**src/rtl/ttl_arb_pkg.sv**
```systemverilog
// Shared definitions for the TTL-style round-robin arbiter.
// Contents: arbiter state encoding and the wrap-around increment used to
// advance the priority pointer.
package ttl_arb_pkg;

  typedef enum logic {
    ARB_IDLE  = 1'b0,
    ARB_GRANT = 1'b1
  } arb_state_e;

  // Next index modulo 'modulus' (0 follows modulus-1).
  function automatic int unsigned wrap_inc(input int unsigned idx, input int unsigned modulus);
    return (idx + 32'd1 >= modulus) ? 32'd0 : idx + 32'd1;
  endfunction

endpackage

```
**src/rtl/ttl_arb_pick.sv**
```systemverilog
// Rotating priority encoder: returns the first active-low request found
// searching upward from 'pointer', wrapping modulo WIDTH_OUT.
// Ports:
//   request_bar  in   active-low request vector
//   pointer      in   search start index
//   exclude      in   skip the last slot of the search (index pointer-1,
//                     i.e. the current grantee when pointer = grantee+1)
//   valid        out  a request was found
//   index        out  index of the winning request (0 when !valid)
module ttl_arb_pick
  import ttl_arb_pkg::*;
#(
  parameter int unsigned WIDTH_OUT = 4,
  parameter int unsigned WIDTH_IN  = $clog2(WIDTH_OUT)
) (
  input  logic [WIDTH_OUT-1:0] request_bar,
  input  logic [WIDTH_IN-1:0]  pointer,
  input  logic                 exclude,
  output logic                 valid,
  output logic [WIDTH_IN-1:0]  index
);

  int unsigned cand;

  // Walk offsets 0..WIDTH_OUT-1 from the pointer; first hit wins.
  always_comb begin
    valid = 1'b0;
    index = '0;
    cand  = 32'(pointer);
    for (int unsigned off = 0; off < WIDTH_OUT; off++) begin
      if (!valid && !(exclude && off == WIDTH_OUT - 1) && !request_bar[WIDTH_IN'(cand)]) begin
        valid = 1'b1;
        index = WIDTH_IN'(cand);
      end
      cand = wrap_inc(cand, WIDTH_OUT);
    end
  end

endmodule

```
**src/rtl/ttl_rr_arbiter.sv**
```systemverilog
// Round-robin arbiter with active-low (TTL style) requests and grants.
// The grant is presented both encoded (Grant_index, suitable as demux
// select lines) and decoded (Grant_bar, one-of-N active-low).
// Optional build macro: TTL_ARB_TIMEOUT_EN adds a tenure counter that forces
// rotation after HOLD_MAX grant cycles when another requester is waiting.
// DELAY_RISE/DELAY_FALL are board-level timing annotations; outputs here are
// ideal registers.
// Ports:
//   Clk          in   rising-edge clock
//   Clear        in   synchronous active-high reset
//   Enable_bar   in   active-low arbiter enable
//   Request_bar  in   active-low request per requester
//   Grant_bar    out  active-low one-hot grant, all ones = no grant
//   Grant_index  out  encoded index of current/last grantee
//   Busy         out  high while a grant is held
module ttl_rr_arbiter
  import ttl_arb_pkg::*;
#(
  parameter int unsigned WIDTH_OUT  = 4,
  parameter int unsigned WIDTH_IN   = $clog2(WIDTH_OUT),
  parameter int unsigned HOLD_MAX   = 8,
  parameter int          DELAY_RISE = 0,
  parameter int          DELAY_FALL = 0
) (
  input  logic                 Clk,
  input  logic                 Clear,
  input  logic                 Enable_bar,
  input  logic [WIDTH_OUT-1:0] Request_bar,
  output logic [WIDTH_OUT-1:0] Grant_bar,
  output logic [WIDTH_IN-1:0]  Grant_index,
  output logic                 Busy
);

  // Parameter sanity hook; intentionally empty when parameters are legal.
  if (HOLD_MAX == 0 || DELAY_RISE < 0 || DELAY_FALL < 0) begin : g_bad_params
  end

  arb_state_e           state_q, state_d;
  logic [WIDTH_IN-1:0]  ptr_q, ptr_d;
  logic [WIDTH_IN-1:0]  idx_q, idx_d;
  logic [WIDTH_OUT-1:0] grant_bar_q, grant_bar_d;
  logic                 busy_q, busy_d;

  logic [WIDTH_IN-1:0]  next_ptr;
  logic [WIDTH_IN-1:0]  pick_ptr;
  logic                 pick_excl;
  logic                 pick_valid;
  logic [WIDTH_IN-1:0]  pick_index;
  logic                 timeout;

  // Pointer value that follows the current grantee.
  assign next_ptr = WIDTH_IN'(wrap_inc(32'(idx_q), WIDTH_OUT));

  // While granting, search starts past the grantee and never returns it.
  assign pick_ptr  = (state_q == ARB_GRANT) ? next_ptr : ptr_q;
  assign pick_excl = (state_q == ARB_GRANT);

  ttl_arb_pick #(
    .WIDTH_OUT (WIDTH_OUT),
    .WIDTH_IN  (WIDTH_IN)
  ) u_pick (
    .request_bar (Request_bar),
    .pointer     (pick_ptr),
    .exclude     (pick_excl),
    .valid       (pick_valid),
    .index       (pick_index)
  );

`ifdef TTL_ARB_TIMEOUT_EN
  localparam int unsigned CNT_W = $clog2(HOLD_MAX + 1);

  logic [CNT_W-1:0] cnt_q, cnt_d;

  // Tenure expires on the edge that completes HOLD_MAX grant cycles.
  assign timeout = (32'(cnt_q) + 32'd1 >= HOLD_MAX);

  // Restart on any new grant, otherwise count up and saturate.
  always_comb begin
    cnt_d = '0;
    if (state_d == ARB_GRANT && state_q == ARB_GRANT && idx_d == idx_q) begin
      cnt_d = (32'(cnt_q) >= HOLD_MAX) ? cnt_q : cnt_q + CNT_W'(1);
    end
  end

  always_ff @(posedge Clk) begin
    if (Clear) begin
      cnt_q <= '0;
    end else begin
      cnt_q <= cnt_d;
    end
  end
`else
  assign timeout = 1'b0;
`endif

  // Next-state, pointer and registered-output values.
  always_comb begin
    state_d = state_q;
    ptr_d   = ptr_q;
    idx_d   = idx_q;
    unique case (state_q)
      ARB_IDLE: begin
        if (!Enable_bar && pick_valid) begin
          state_d = ARB_GRANT;
          idx_d   = pick_index;
        end
      end
      ARB_GRANT: begin
        if (Enable_bar) begin
          state_d = ARB_IDLE;
        end else if (Request_bar[idx_q]) begin
          // Release: advance pointer and hand off without a bubble cycle.
          ptr_d = next_ptr;
          if (pick_valid) begin
            idx_d = pick_index;
          end else begin
            state_d = ARB_IDLE;
          end
        end else if (timeout && pick_valid) begin
          ptr_d = next_ptr;
          idx_d = pick_index;
        end
      end
      default: state_d = ARB_IDLE;
    endcase
    busy_d = (state_d == ARB_GRANT);
    for (int unsigned i = 0; i < WIDTH_OUT; i++) begin
      grant_bar_d[i] = !(busy_d && idx_d == WIDTH_IN'(i));
    end
  end

  always_ff @(posedge Clk) begin
    if (Clear) begin
      state_q     <= ARB_IDLE;
      ptr_q       <= '0;
      idx_q       <= '0;
      grant_bar_q <= '1;
      busy_q      <= 1'b0;
    end else begin
      state_q     <= state_d;
      ptr_q       <= ptr_d;
      idx_q       <= idx_d;
      grant_bar_q <= grant_bar_d;
      busy_q      <= busy_d;
    end
  end

  assign Grant_bar   = grant_bar_q;
  assign Grant_index = idx_q;
  assign Busy        = busy_q;

endmodule
```
**config.mk**
```make
export PLATFORM = ihp-sg13g2
export DESIGN_NAME = ttl_rr_arbiter
export DESIGN_NICKNAME = d
export VERILOG_FILES = /design/src/rtl/ttl_arb_pkg.sv /design/src/rtl/ttl_arb_pick.sv /design/src/rtl/ttl_rr_arbiter.sv
export SDC_FILE = /design/constraint.sdc
export NUM_CORES = 1
export LEC_CHECK = 0
export ABC_AREA = 1
export BUFFER_PORTS_ARGS = -buffer_cell sg13g2_buf_2
export CELL_PAD_IN_SITES_DETAIL_PLACEMENT = 2
export CELL_PAD_IN_SITES_GLOBAL_PLACEMENT = 2
export CORE_MARGIN = 22
export CORE_UTILIZATION = 33
export CTS_CLUSTER_SIZE = 4
export DETAILED_ROUTE_END_ITERATION = 10
export PLACE_DENSITY = 0.8
export SLEW_MARGIN = 15
export SYNTH_ARGS = -nofsm -noshare
export SYNTH_HDL_FRONTEND = slang
export SYNTH_SLANG_ARGS = --single-unit
```
**constraint.sdc**
```tcl
create_clock -name Clk -period 1.5 [get_ports Clk]
set_input_delay 0.45 -clock Clk [delete_from_list [all_inputs] [get_ports Clk]]
set_output_delay 0.45 -clock Clk [all_outputs]
set_load 0.01 [all_outputs]
```
==> results.cfg, run 1 <==
[setup_path]
r2r_start = Busy
critPathKind = flip-flop to flip-flop
path_buf_inv = 4
critPathLaunchType = flip-flop
crit_fanout = 7
startpoint = Busy
path_cells = nor2_2 > inv_4 > nand2_2 > inv_4 > nand2_1 > nand2_2 > nand3_1 > nand3_1 > buf_4 > nand3_1 > nand3_1 > nand2_2 > buf_1 > a21oi_2 > nand3_1
cp-end-kind = flip-flop
slowest_delay_ns = 0.23
crit_path_frequent_cell = nand3_1
slowest_stage = dfrbpq_2
arrival_ns = 1.54
critPathTopFamily = simple AND/OR/NAND/NOR gates
cp.required_ns = 1.54

[sta]
fmaxAchievable_mhz = 668
setup_slack_ns = 0.00198
tightest_slew_ns = 0.166
drv_slew = 0
min_period_ns = 1.50
rsz0062_at_grt = yes
finalSetupTns_ns = 0
max_slew_margin = 0.934
setup_violations = 0
hold_viol = 0
min_period_over_period = 0.999
drv_fanout = 0
finClkSkew_ns = 0.00670

[floorplan]
taps = 0
core_sq_um = 3830
fp.dieW_um = 108
pin_count = 14
die_area_sq_um = 11600
die_y_um = 108
start_util = 0.351
rows = 16

[logic_synthesis]
yosys-top-cells-area = dfrbpq_1, nand2_1, nand3_1, nand2_2, a21oi_1
netlist_instances = 113
synthFlopType = dfrbpq_1
ys_seq_elements = 9
ys_types = 16
synth_common_cells = nand2_1, nand3_1, inv_1, nand2_2, dfrbpq_1
synth.avg_cell_area_sq_um = 11.9
yosys.area.top_type = dfrbpq_1
synth_top_area_frac = 0.328
yosys_warnings = 1
synthesis.area_sq_um = 1340
yosysSeqAreaShare = 0.328
yosysMostFrequentCell = nand2_1

[drt]
antenna_left = 0
wl_per_cell_um = 22.1
vias = 830
routed_wirelength_mm = 3.54
vias_per_cell = 5.19
dr.pass1.iters = 4
drc = 0
dr.first_iter.drc_count = 43

[place]
numPortBuffers = 13
gp_congestion = 0.473
hpwl_mm = 2.80
place_ws_ns = -0.100

[finish]
area_growth_pct = 32.0
nets = 168
num_antenna_cells = 0
drive_above_1_share = 0.381

[pwr]
p_per_area_nw_per_um2 = 397
swShare = 0.321
p_leak_nw = 130
peakVddDrop_mv = 4.42
p_switching_uw = 226
seqPwrFrac = 0.495
internal_power_uw = 478
p_clk_frac = 0.135
p_comb_frac = 0.370

[clock_network]
cts_made_buffers = 3
cts.sinks = 9
cts_root_buffer = buf_2
path_clk_slew_ns = 0.06
clock_path_buffers = 2
htreeDepth = 1
clkLatencyLatePin_ns = 0.16
tritoncts = built

[global_routing]
grt_max_degree = 8
grt_usage = 0.0438
grt_pass1_vias = 896
grt_pass1_wl_mm = 5.50
antenna_found_initial = 0
grt_remaining_overflow = 0

[min_path]
hold_start = ptr_q[0]
hold_path_class = flip-flop to flip-flop

[job]
maxCapViolations = 0

[run_status]
status = finished clean
-- power by group through the flow --
stage / registers, mW / clock network (mW) / logic, mW
4_1_cts: 0.347 / 0.0973 / 0.230
2_1_floorplan: 0.353 / 0 / 0.145
3_3_place_gp: 0.350 / 0 / 0.215
5_1_grt: 0.349 / 0.108 / 0.294
3_5_place_dp: 0.351 / 0 / 0.227
6_report: 0.348 / 0.0951 / 0.260
-- area by class of cell --
class                      instances  area (sq um)
sequential                         9           446
clock inverter                     1          5.44
clock buffer                       3          27.2
inverter                          16           107
timing repair buffer              35           287
fill                             293          2060
multi-input combinational         87           836
tie                                9          65.3
-- state kept, by name, summed over array words and instances, names as in the netlist --
register,cells
Grant_bar,4
Grant_index,2
ptr_q,2
Busy,1
-- path summary, 6_finish.rpt --
check | to | slack [ns] | cells past startpoint
worst min-delay path | ptr_q[0] | 0.36 | 2
worst max-delay path | Grant_bar[2] | 0.002 | 15
worst min register to register | ptr_q[0] | 0.36 | 2
worst max register to register | Grant_bar[2] | 0.002 | 15
-- stage by stage --
stage / total power [mW] / hold slack (ns) / area (sq um) / instances / utilization
final: 0.704 / 0.359 / 1770 / 160 / 0.463
after global routing: 0.751 / 0.403 / 1770 / 160 / 0.463
after floorplan: 0.499 / 0.315 / 1400 / 121 / -
after CTS: 0.675 / 0.364 / 1680 / 154 / 0.438
after global placement: 0.565 / 0.331 / 1640 / 150 / 0.427
after detailed placement: 0.577 / 0.346 / 1640 / 150 / 0.427
-- cell families after synthesis --
kind of cell | after synthesis | share of synthesized area
AO/OA/AOI/OAI | 15 | 0.113
buffers and inverters | 16 | 0.0742
flip-flops | 9 | 0.328
other | 1 | 0.00540
AND/OR/NAND/NOR | 72 | 0.479
-- tightest hold or removal path, cell delays in order (launching register included) --
cell,delay [ns]
dfrbpq_1,0.20
o21ai_1,0.10
a21oi_1,0.03
-- layer usage --
layer	part of all wire	wire length, um	global-route usage	vias up
Metal1	-	-	-	453
Metal2	0.64	2260	0.129	375
Metal3	0.36	1280	0.0560	2
Metal4	0.00057	2	0	0
Metal5	0	0	0	-
-- what timing repair did --
| item | CTS | global route |
|---|---|---|
| setup endpoints to repair | 3 | 7 |
| resized for setup | 3 | 14 |
| setup buffers | 0 | 6 |
| pin swaps | 1 | 10 |
| hold buffers | 0 | 0 |
-- placed cells by master, fill, tap and decap left out --
cell,synthesis,routed
a21oi_1,8,6
a21oi_2,3,5
and2_1,1,1
buf_1,0,20
buf_2,0,17
buf_4,0,1
dfrbpq_1,9,6
dfrbpq_2,0,3
inv_1,13,12
inv_2,1,2
inv_4,2,3
nand2_1,24,16
nand2_2,13,21
nand3_1,18,18
nor2_1,6,6
nor2_2,6,6
nor2b_2,3,3
nor3_1,1,1
o21ai_1,4,4
tiehi,1,9
No activity file was read; power rests on OpenSTA's default activity.
==> run 2: changes to the inputs <==
--- a/config.mk
+++ b/config.mk
@@ -5,12 +5,10 @@
 export SDC_FILE = /design/constraint.sdc
 export NUM_CORES = 1
 export LEC_CHECK = 0
-export ABC_AREA = 1
 export BUFFER_PORTS_ARGS = -buffer_cell sg13g2_buf_2
 export CELL_PAD_IN_SITES_DETAIL_PLACEMENT = 2
 export CELL_PAD_IN_SITES_GLOBAL_PLACEMENT = 2
-export CORE_MARGIN = 22
-export CORE_UTILIZATION = 33
+export CORE_UTILIZATION = 36
 export CTS_CLUSTER_SIZE = 4
 export DETAILED_ROUTE_END_ITERATION = 10
 export PLACE_DENSITY = 0.8
==> results.cfg, run 2 <==
[run_status]
status = finished, violations left
violations = negative setup slack

[logic_synthesis]
synth_common_cells = dfrbpq_1, o21ai_1, a21oi_1, nor2_1
yosysMostFrequentCell = dfrbpq_1
synth_top_area_frac = 0.291
synthFlopType = dfrbpq_1
yosys-top-cells-area = dfrbpq_1, buf_8, mux4_1, mux2_1, o21ai_1
yosys.area.top_type = dfrbpq_1
netlist_instances = 105
ys_types = 27
yosysSeqAreaShare = 0.291
synth.avg_cell_area_sq_um = 14.4
synthesis.area_sq_um = 1520
ys_seq_elements = 9
yosys_warnings = 1

[sta]
fmaxAchievable_mhz = 624
tightest_slew_ns = 0.289
setup_slack_ns = -0.103
drv_fanout = 0
min_period_ns = 1.60
rsz0062_at_grt = yes
finalSetupTns_ns = -0.456
drv_slew = 0
max_slew_margin = 0.885
finClkSkew_ns = 0.00541
min_period_over_period = 1.07
hold_viol = 0
setup_violations = 6

[setup_path]
critPathLaunchType = flip-flop
cp.required_ns = 1.53
cp-end-kind = flip-flop
arrival_ns = 1.63
critPathKind = flip-flop to flip-flop
crit_fanout = 4
reg2reg_depth = 8

[pwr]
seqPwrFrac = 0.512
swShare = 0.275
finalPower_uw = 655
internal_power_uw = 475
p_leak_nw = 120
p_comb_frac = 0.334
peakVddDrop_mv = 3.23
p_switching_uw = 180
p_per_area_nw_per_um2 = 316
p_clk_frac = 0.154

[floorplan]
start_util = 0.390
die_y_um = 99.9
pin_count = 14
die_area_sq_um = 9980
taps = 0
core_sq_um = 3890
rows = 16
fp.dieW_um = 99.9

[clock_network]
clkLatencyLatePin_ns = 0.16
path_clk_slew_ns = 0.06
cts.sinks = 9
htreeDepth = 1
tritoncts = built
clock_path_buffers = 2
cts.hold.buffers_added = 0
cts_root_buffer = buf_2
cts_made_buffers = 3

[global_routing]
grt_usage = 0.0659
antenna_found_initial = 0
grt_max_degree = 9
grt_pass1_vias = 1072
grt_remaining_overflow = 0
grt_pass1_wl_mm = 7.02

[finish]
multi_input_area_sq_um = 958
fill_cells = 268
mostFrequentLayoutCells = buf_1, buf_2, tiehi
num_antenna_cells = 0
seqCellArea_sq_um = 450
drive_above_1_share = 0.253
area_growth_pct = 36.8
final_common_cell = buf_1
nets = 178
largest_reg_flops = 4
fin_util = 0.534

[drt]
wl_per_cell_um = 32.2
wl_metal3_mm = 2.32
highest_layer = Metal4
dr.first_iter.drc_count = 99
dr.pass1.iters = 4
vias_per_cell = 6.44
wl_metal4_um = 249
vias = 1095
drt-metal2-wl_mm = 2.91
drc = 0
antenna_left = 0
routed_wirelength_mm = 5.48

[place]
hpwl_mm = 3.38
gp_congestion = 0.470
numPortBuffers = 13

[job]
maxCapViolations = 0

[min_path]
hold_depth = 2
hold_path_class = flip-flop to flip-flop
-- run 2: changes by cell type after synthesis, sizes merged, moves of 6 or more --
cell,before,now
inv,16,5
buf,0,6
nand2,37,4
nand3,18,6
-- run 2: layout make-up --
type,count,share of cell area
Tie cell,9,0.0315
Sequential cell,9,0.217
Inverter,5,0.0131
Clock inverter,1,0.00262
Multi-Input combinational cell,84,0.462
Clock buffer,3,0.0131
Timing Repair Buffer,59,0.261
-- run 2: layer usage --
layer | global-route usage | vias to the layer above
Metal5 | 0 | -
Metal4 | 0 | 0
Metal3 | 0.101 | 39
Metal2 | 0.171 | 549
Metal1 | - | 507
-- run 2: cells by family after synthesis --
group	Yosys count	share of synthesized area
simple gates	51	0.319
flops	9	0.291
buf+inv	11	0.0909
compound gates	25	0.177
mux	6	0.0981
xor+xnor	2	0.0191
other cells	1	0.00478
-- run 2: path summary, 6_finish.rpt --
check / end / slack, ns / from
worst max-delay path: Grant_bar[3] / -0.10 / ptr_q[1]
worst min-delay path: ptr_q[1] / 0.35 / ptr_q[1]
worst max register to register: Grant_bar[3] / -0.10 / ptr_q[1]
worst min register to register: ptr_q[1] / 0.35 / ptr_q[1]
-- run 2: worst max-delay path, stage by stage, from the launching register on --
cell and delay [ns]:
dfrbpq_2 0.22, xor2_1 0.13, o21ai_1 0.17, mux4_1 0.31, and2_1 0.10, a21o_1 0.14
buf_1 0.08, o21ai_1 0.18, nand3_1 0.14
-- run 2: through the flow --
| step | cells | hold WS, ns | worst slack (ns) | instance area [sq um] |
|---|---|---|---|---|
| final | 170 | 0.349 | -0.103 | 2080 |
| after global routing | 170 | 0.371 | -0.206 | 2080 |
| after CTS | 157 | 0.346 | -0.000166 | 1920 |
| after detailed placement | 150 | 0.343 | -0.0872 | 1840 |
| after global placement | 150 | 0.329 | -0.0439 | 1840 |
| after floorplan | 113 | 0.345 | 0.0951 | 1570 |
-- run 2: what timing repair did --
item                                    in CTS  in global routing
resized for setup                            9                 13
endpoints found under the setup margin       6                  6
pin swaps                                    6                 10
setup buffers                                3                 14
-- run 2: power by group through the flow --
stage	logic (mW)	registers (mW)	clock network, mW
after global routing	0.237	0.336	0.114
after CTS	0.181	0.335	0.0985
after detailed placement	0.175	0.339	0
after floorplan	0.115	0.337	0
final	0.219	0.336	0.101
after global placement	0.167	0.338	0
==> run 3: changes to the inputs <==
--- a/config.mk
+++ b/config.mk
@@ -11,6 +11,7 @@
 export CORE_UTILIZATION = 36
 export CTS_CLUSTER_SIZE = 4
 export DETAILED_ROUTE_END_ITERATION = 10
+export MAX_ROUTING_LAYER = Metal4
 export PLACE_DENSITY = 0.8
 export SLEW_MARGIN = 15
 export SYNTH_ARGS = -nofsm -noshare
==> results.cfg, run 3 (synthesis gave the netlist of run 2 again) <==
[pwr]
p_switching_uw = 194
p_clk_frac = 0.162
p_comb_frac = 0.339
internal_power_uw = 474
p_leak_nw = 121
finalPower_uw = 669
peakVddDrop_mv = 1.88
seqPwrFrac = 0.500
swShare = 0.291
p_per_area_nw_per_um2 = 322

[floorplan]
fp.dieW_um = 99.9
taps = 0
rows = 16
die_area_sq_um = 9980
core_sq_um = 3890
start_util = 0.390
die_y_um = 99.9
pin_count = 14

[drt]
routed_wirelength_mm = 6.05
wl_per_cell_um = 35.6
drt-metal2-wl_mm = 3.12
wl_metal4_um = 469
vias = 1133
dr.pass1.iters = 4
antenna_left = 0
drc = 0
dr.first_iter.drc_count = 84
wl_metal3_mm = 2.46
vias_per_cell = 6.66

[global_routing]
grt_remaining_overflow = 0
grt_max_degree = 9
antenna_found_initial = 0
grt_pass1_wl_mm = 7.06
grt_pass1_vias = 1078
grt_usage = 0.0916

[sta]
tightest_slew_ns = 0.247
finalSetupTns_ns = -0.523
min_period_over_period = 1.08
finClkSkew_ns = 0.0101
rsz0062_at_grt = yes
hold_slack_ns = 0.381
min_period_ns = 1.62
fmaxAchievable_mhz = 618
drv_fanout = 0
setup_slack_ns = -0.117
hold_viol = 0
drv_slew = 0
setup_violations = 6
max_slew_margin = 0.901

[place]
numPortBuffers = 13
gp_congestion = 0.579
dp.cells = 150
hpwl_mm = 3.38

[setup_path]
cp-end-kind = flip-flop
reg2reg_setup_slack_ns = -0.12
critPathLaunchType = flip-flop
critPathKind = flip-flop to flip-flop
path_cells = xor2_1 > o21ai_1 > mux4_1 > and2_1 > a21o_1 > o21ai_1 > nor2b_2
r2r_start = ptr_q[1]
reg2reg_depth = 7
cp.required_ns = 1.54
slowest_stage = mux4_1
crit_fanout = 4
critPathTopFamily = compound AO/OA/AOI/OAI gates
slowest_delay_ns = 0.32
path_buf_inv = 0
arrival_ns = 1.66
r2r_end = Grant_index[1]
crit_path_frequent_cell = o21ai_1

[finish]
num_antenna_cells = 0
fill_cells = 267
fin_util = 0.534
mostFrequentLayoutCells = buf_1, buf_2, tiehi
largest_reg_flops = 4
layout.cells.non_filler = 170
drive_above_1_share = 0.253
final_common_cell = buf_1
area_growth_pct = 36.8
nets = 178

[clock_network]
cts_root_buffer = buf_2
cts_made_buffers = 3
clock_path_buffers = 2
clkLatencyLatePin_ns = 0.17
cts.hold.buffers_added = 0
path_clk_slew_ns = 0.08
cts.sinks = 9
tritoncts = built
htreeDepth = 1

[job]
maxCapViolations = 0

[min_path]
hold_end = ptr_q[1]
hold_depth = 2
hold_path_class = flip-flop to flip-flop
hold_start = ptr_q[1]

[run_status]
status = finished, violations left
violations = negative setup slack
## run 3: worst register-to-register path, stage by stage, from the launching register on
cell,delay (ns)
dfrbpq_2,0.22
xor2_1,0.13
o21ai_1,0.18
mux4_1,0.32
and2_1,0.10
a21o_1,0.15
o21ai_1,0.21
nor2b_2,0.18
## run 3: power groups by stage
| stage | Sequential (mW) | Combinational (mW) | Clock [mW] |
|---|---|---|---|
| final | 0.334 | 0.227 | 0.108 |
| after global routing | 0.335 | 0.244 | 0.117 |
| after CTS | 0.335 | 0.181 | 0.0985 |
| after detailed placement | 0.339 | 0.175 | 0 |
| after global placement | 0.338 | 0.167 | 0 |
| after floorplan | 0.337 | 0.115 | 0 |
## run 3: area by class of cell
type | count | area (sq um) | area share
Inverter | 5 | 27.2 | 0.0131
Sequential cell | 9 | 450 | 0.217
Multi-Input combinational cell | 84 | 958 | 0.462
Tie cell | 9 | 65.3 | 0.0315
Clock inverter | 1 | 5.44 | 0.00262
Clock buffer | 3 | 27.2 | 0.0131
Timing Repair Buffer | 59 | 543 | 0.261
## run 3: worst max-delay path by stage
stage / start / end / slack (ns) / depth (start not counted)
finish: ptr_q[1] / Grant_index[1] / -0.12 / 7
global route: ptr_q[1] / Grant_bar[1] / -0.27 / 8
CTS: ptr_q[1] / Grant_index[1] / -0.0002 / 9
detailed placement: Request_bar[2] / Grant_index[1] / -0.09 / 8
global placement: Request_bar[2] / Grant_bar[2] / -0.04 / 8
floorplan: Request_bar[2] / Grant_index[1] / 0.1 / 7
## run 3: timing repair
| action | in CTS | in global routing |
|---|---|---|
| setup buffers | 3 | 14 |
| hold endpoints to repair | 0 | 0 |
| pin swaps | 6 | 11 |
| resized for setup | 9 | 13 |
| setup endpoints to repair | 6 | 6 |
## run 3: routing by layer
metal   part of all wire  GRT usage  up-vias
Metal1                 -          -      509
Metal2              0.52      0.171      572
Metal3              0.41      0.101       52
Metal4             0.078          0        0
Metal5                 0          -        -
## run 3: through the flow
stage	cell area (sq um)	setup slack [ns]
floorplan	1570	0.0951
global placement	1840	-0.0439
detailed placement	1840	-0.0872
CTS	1920	-0.000166
global route	2080	-0.274
finish	2080	-0.117
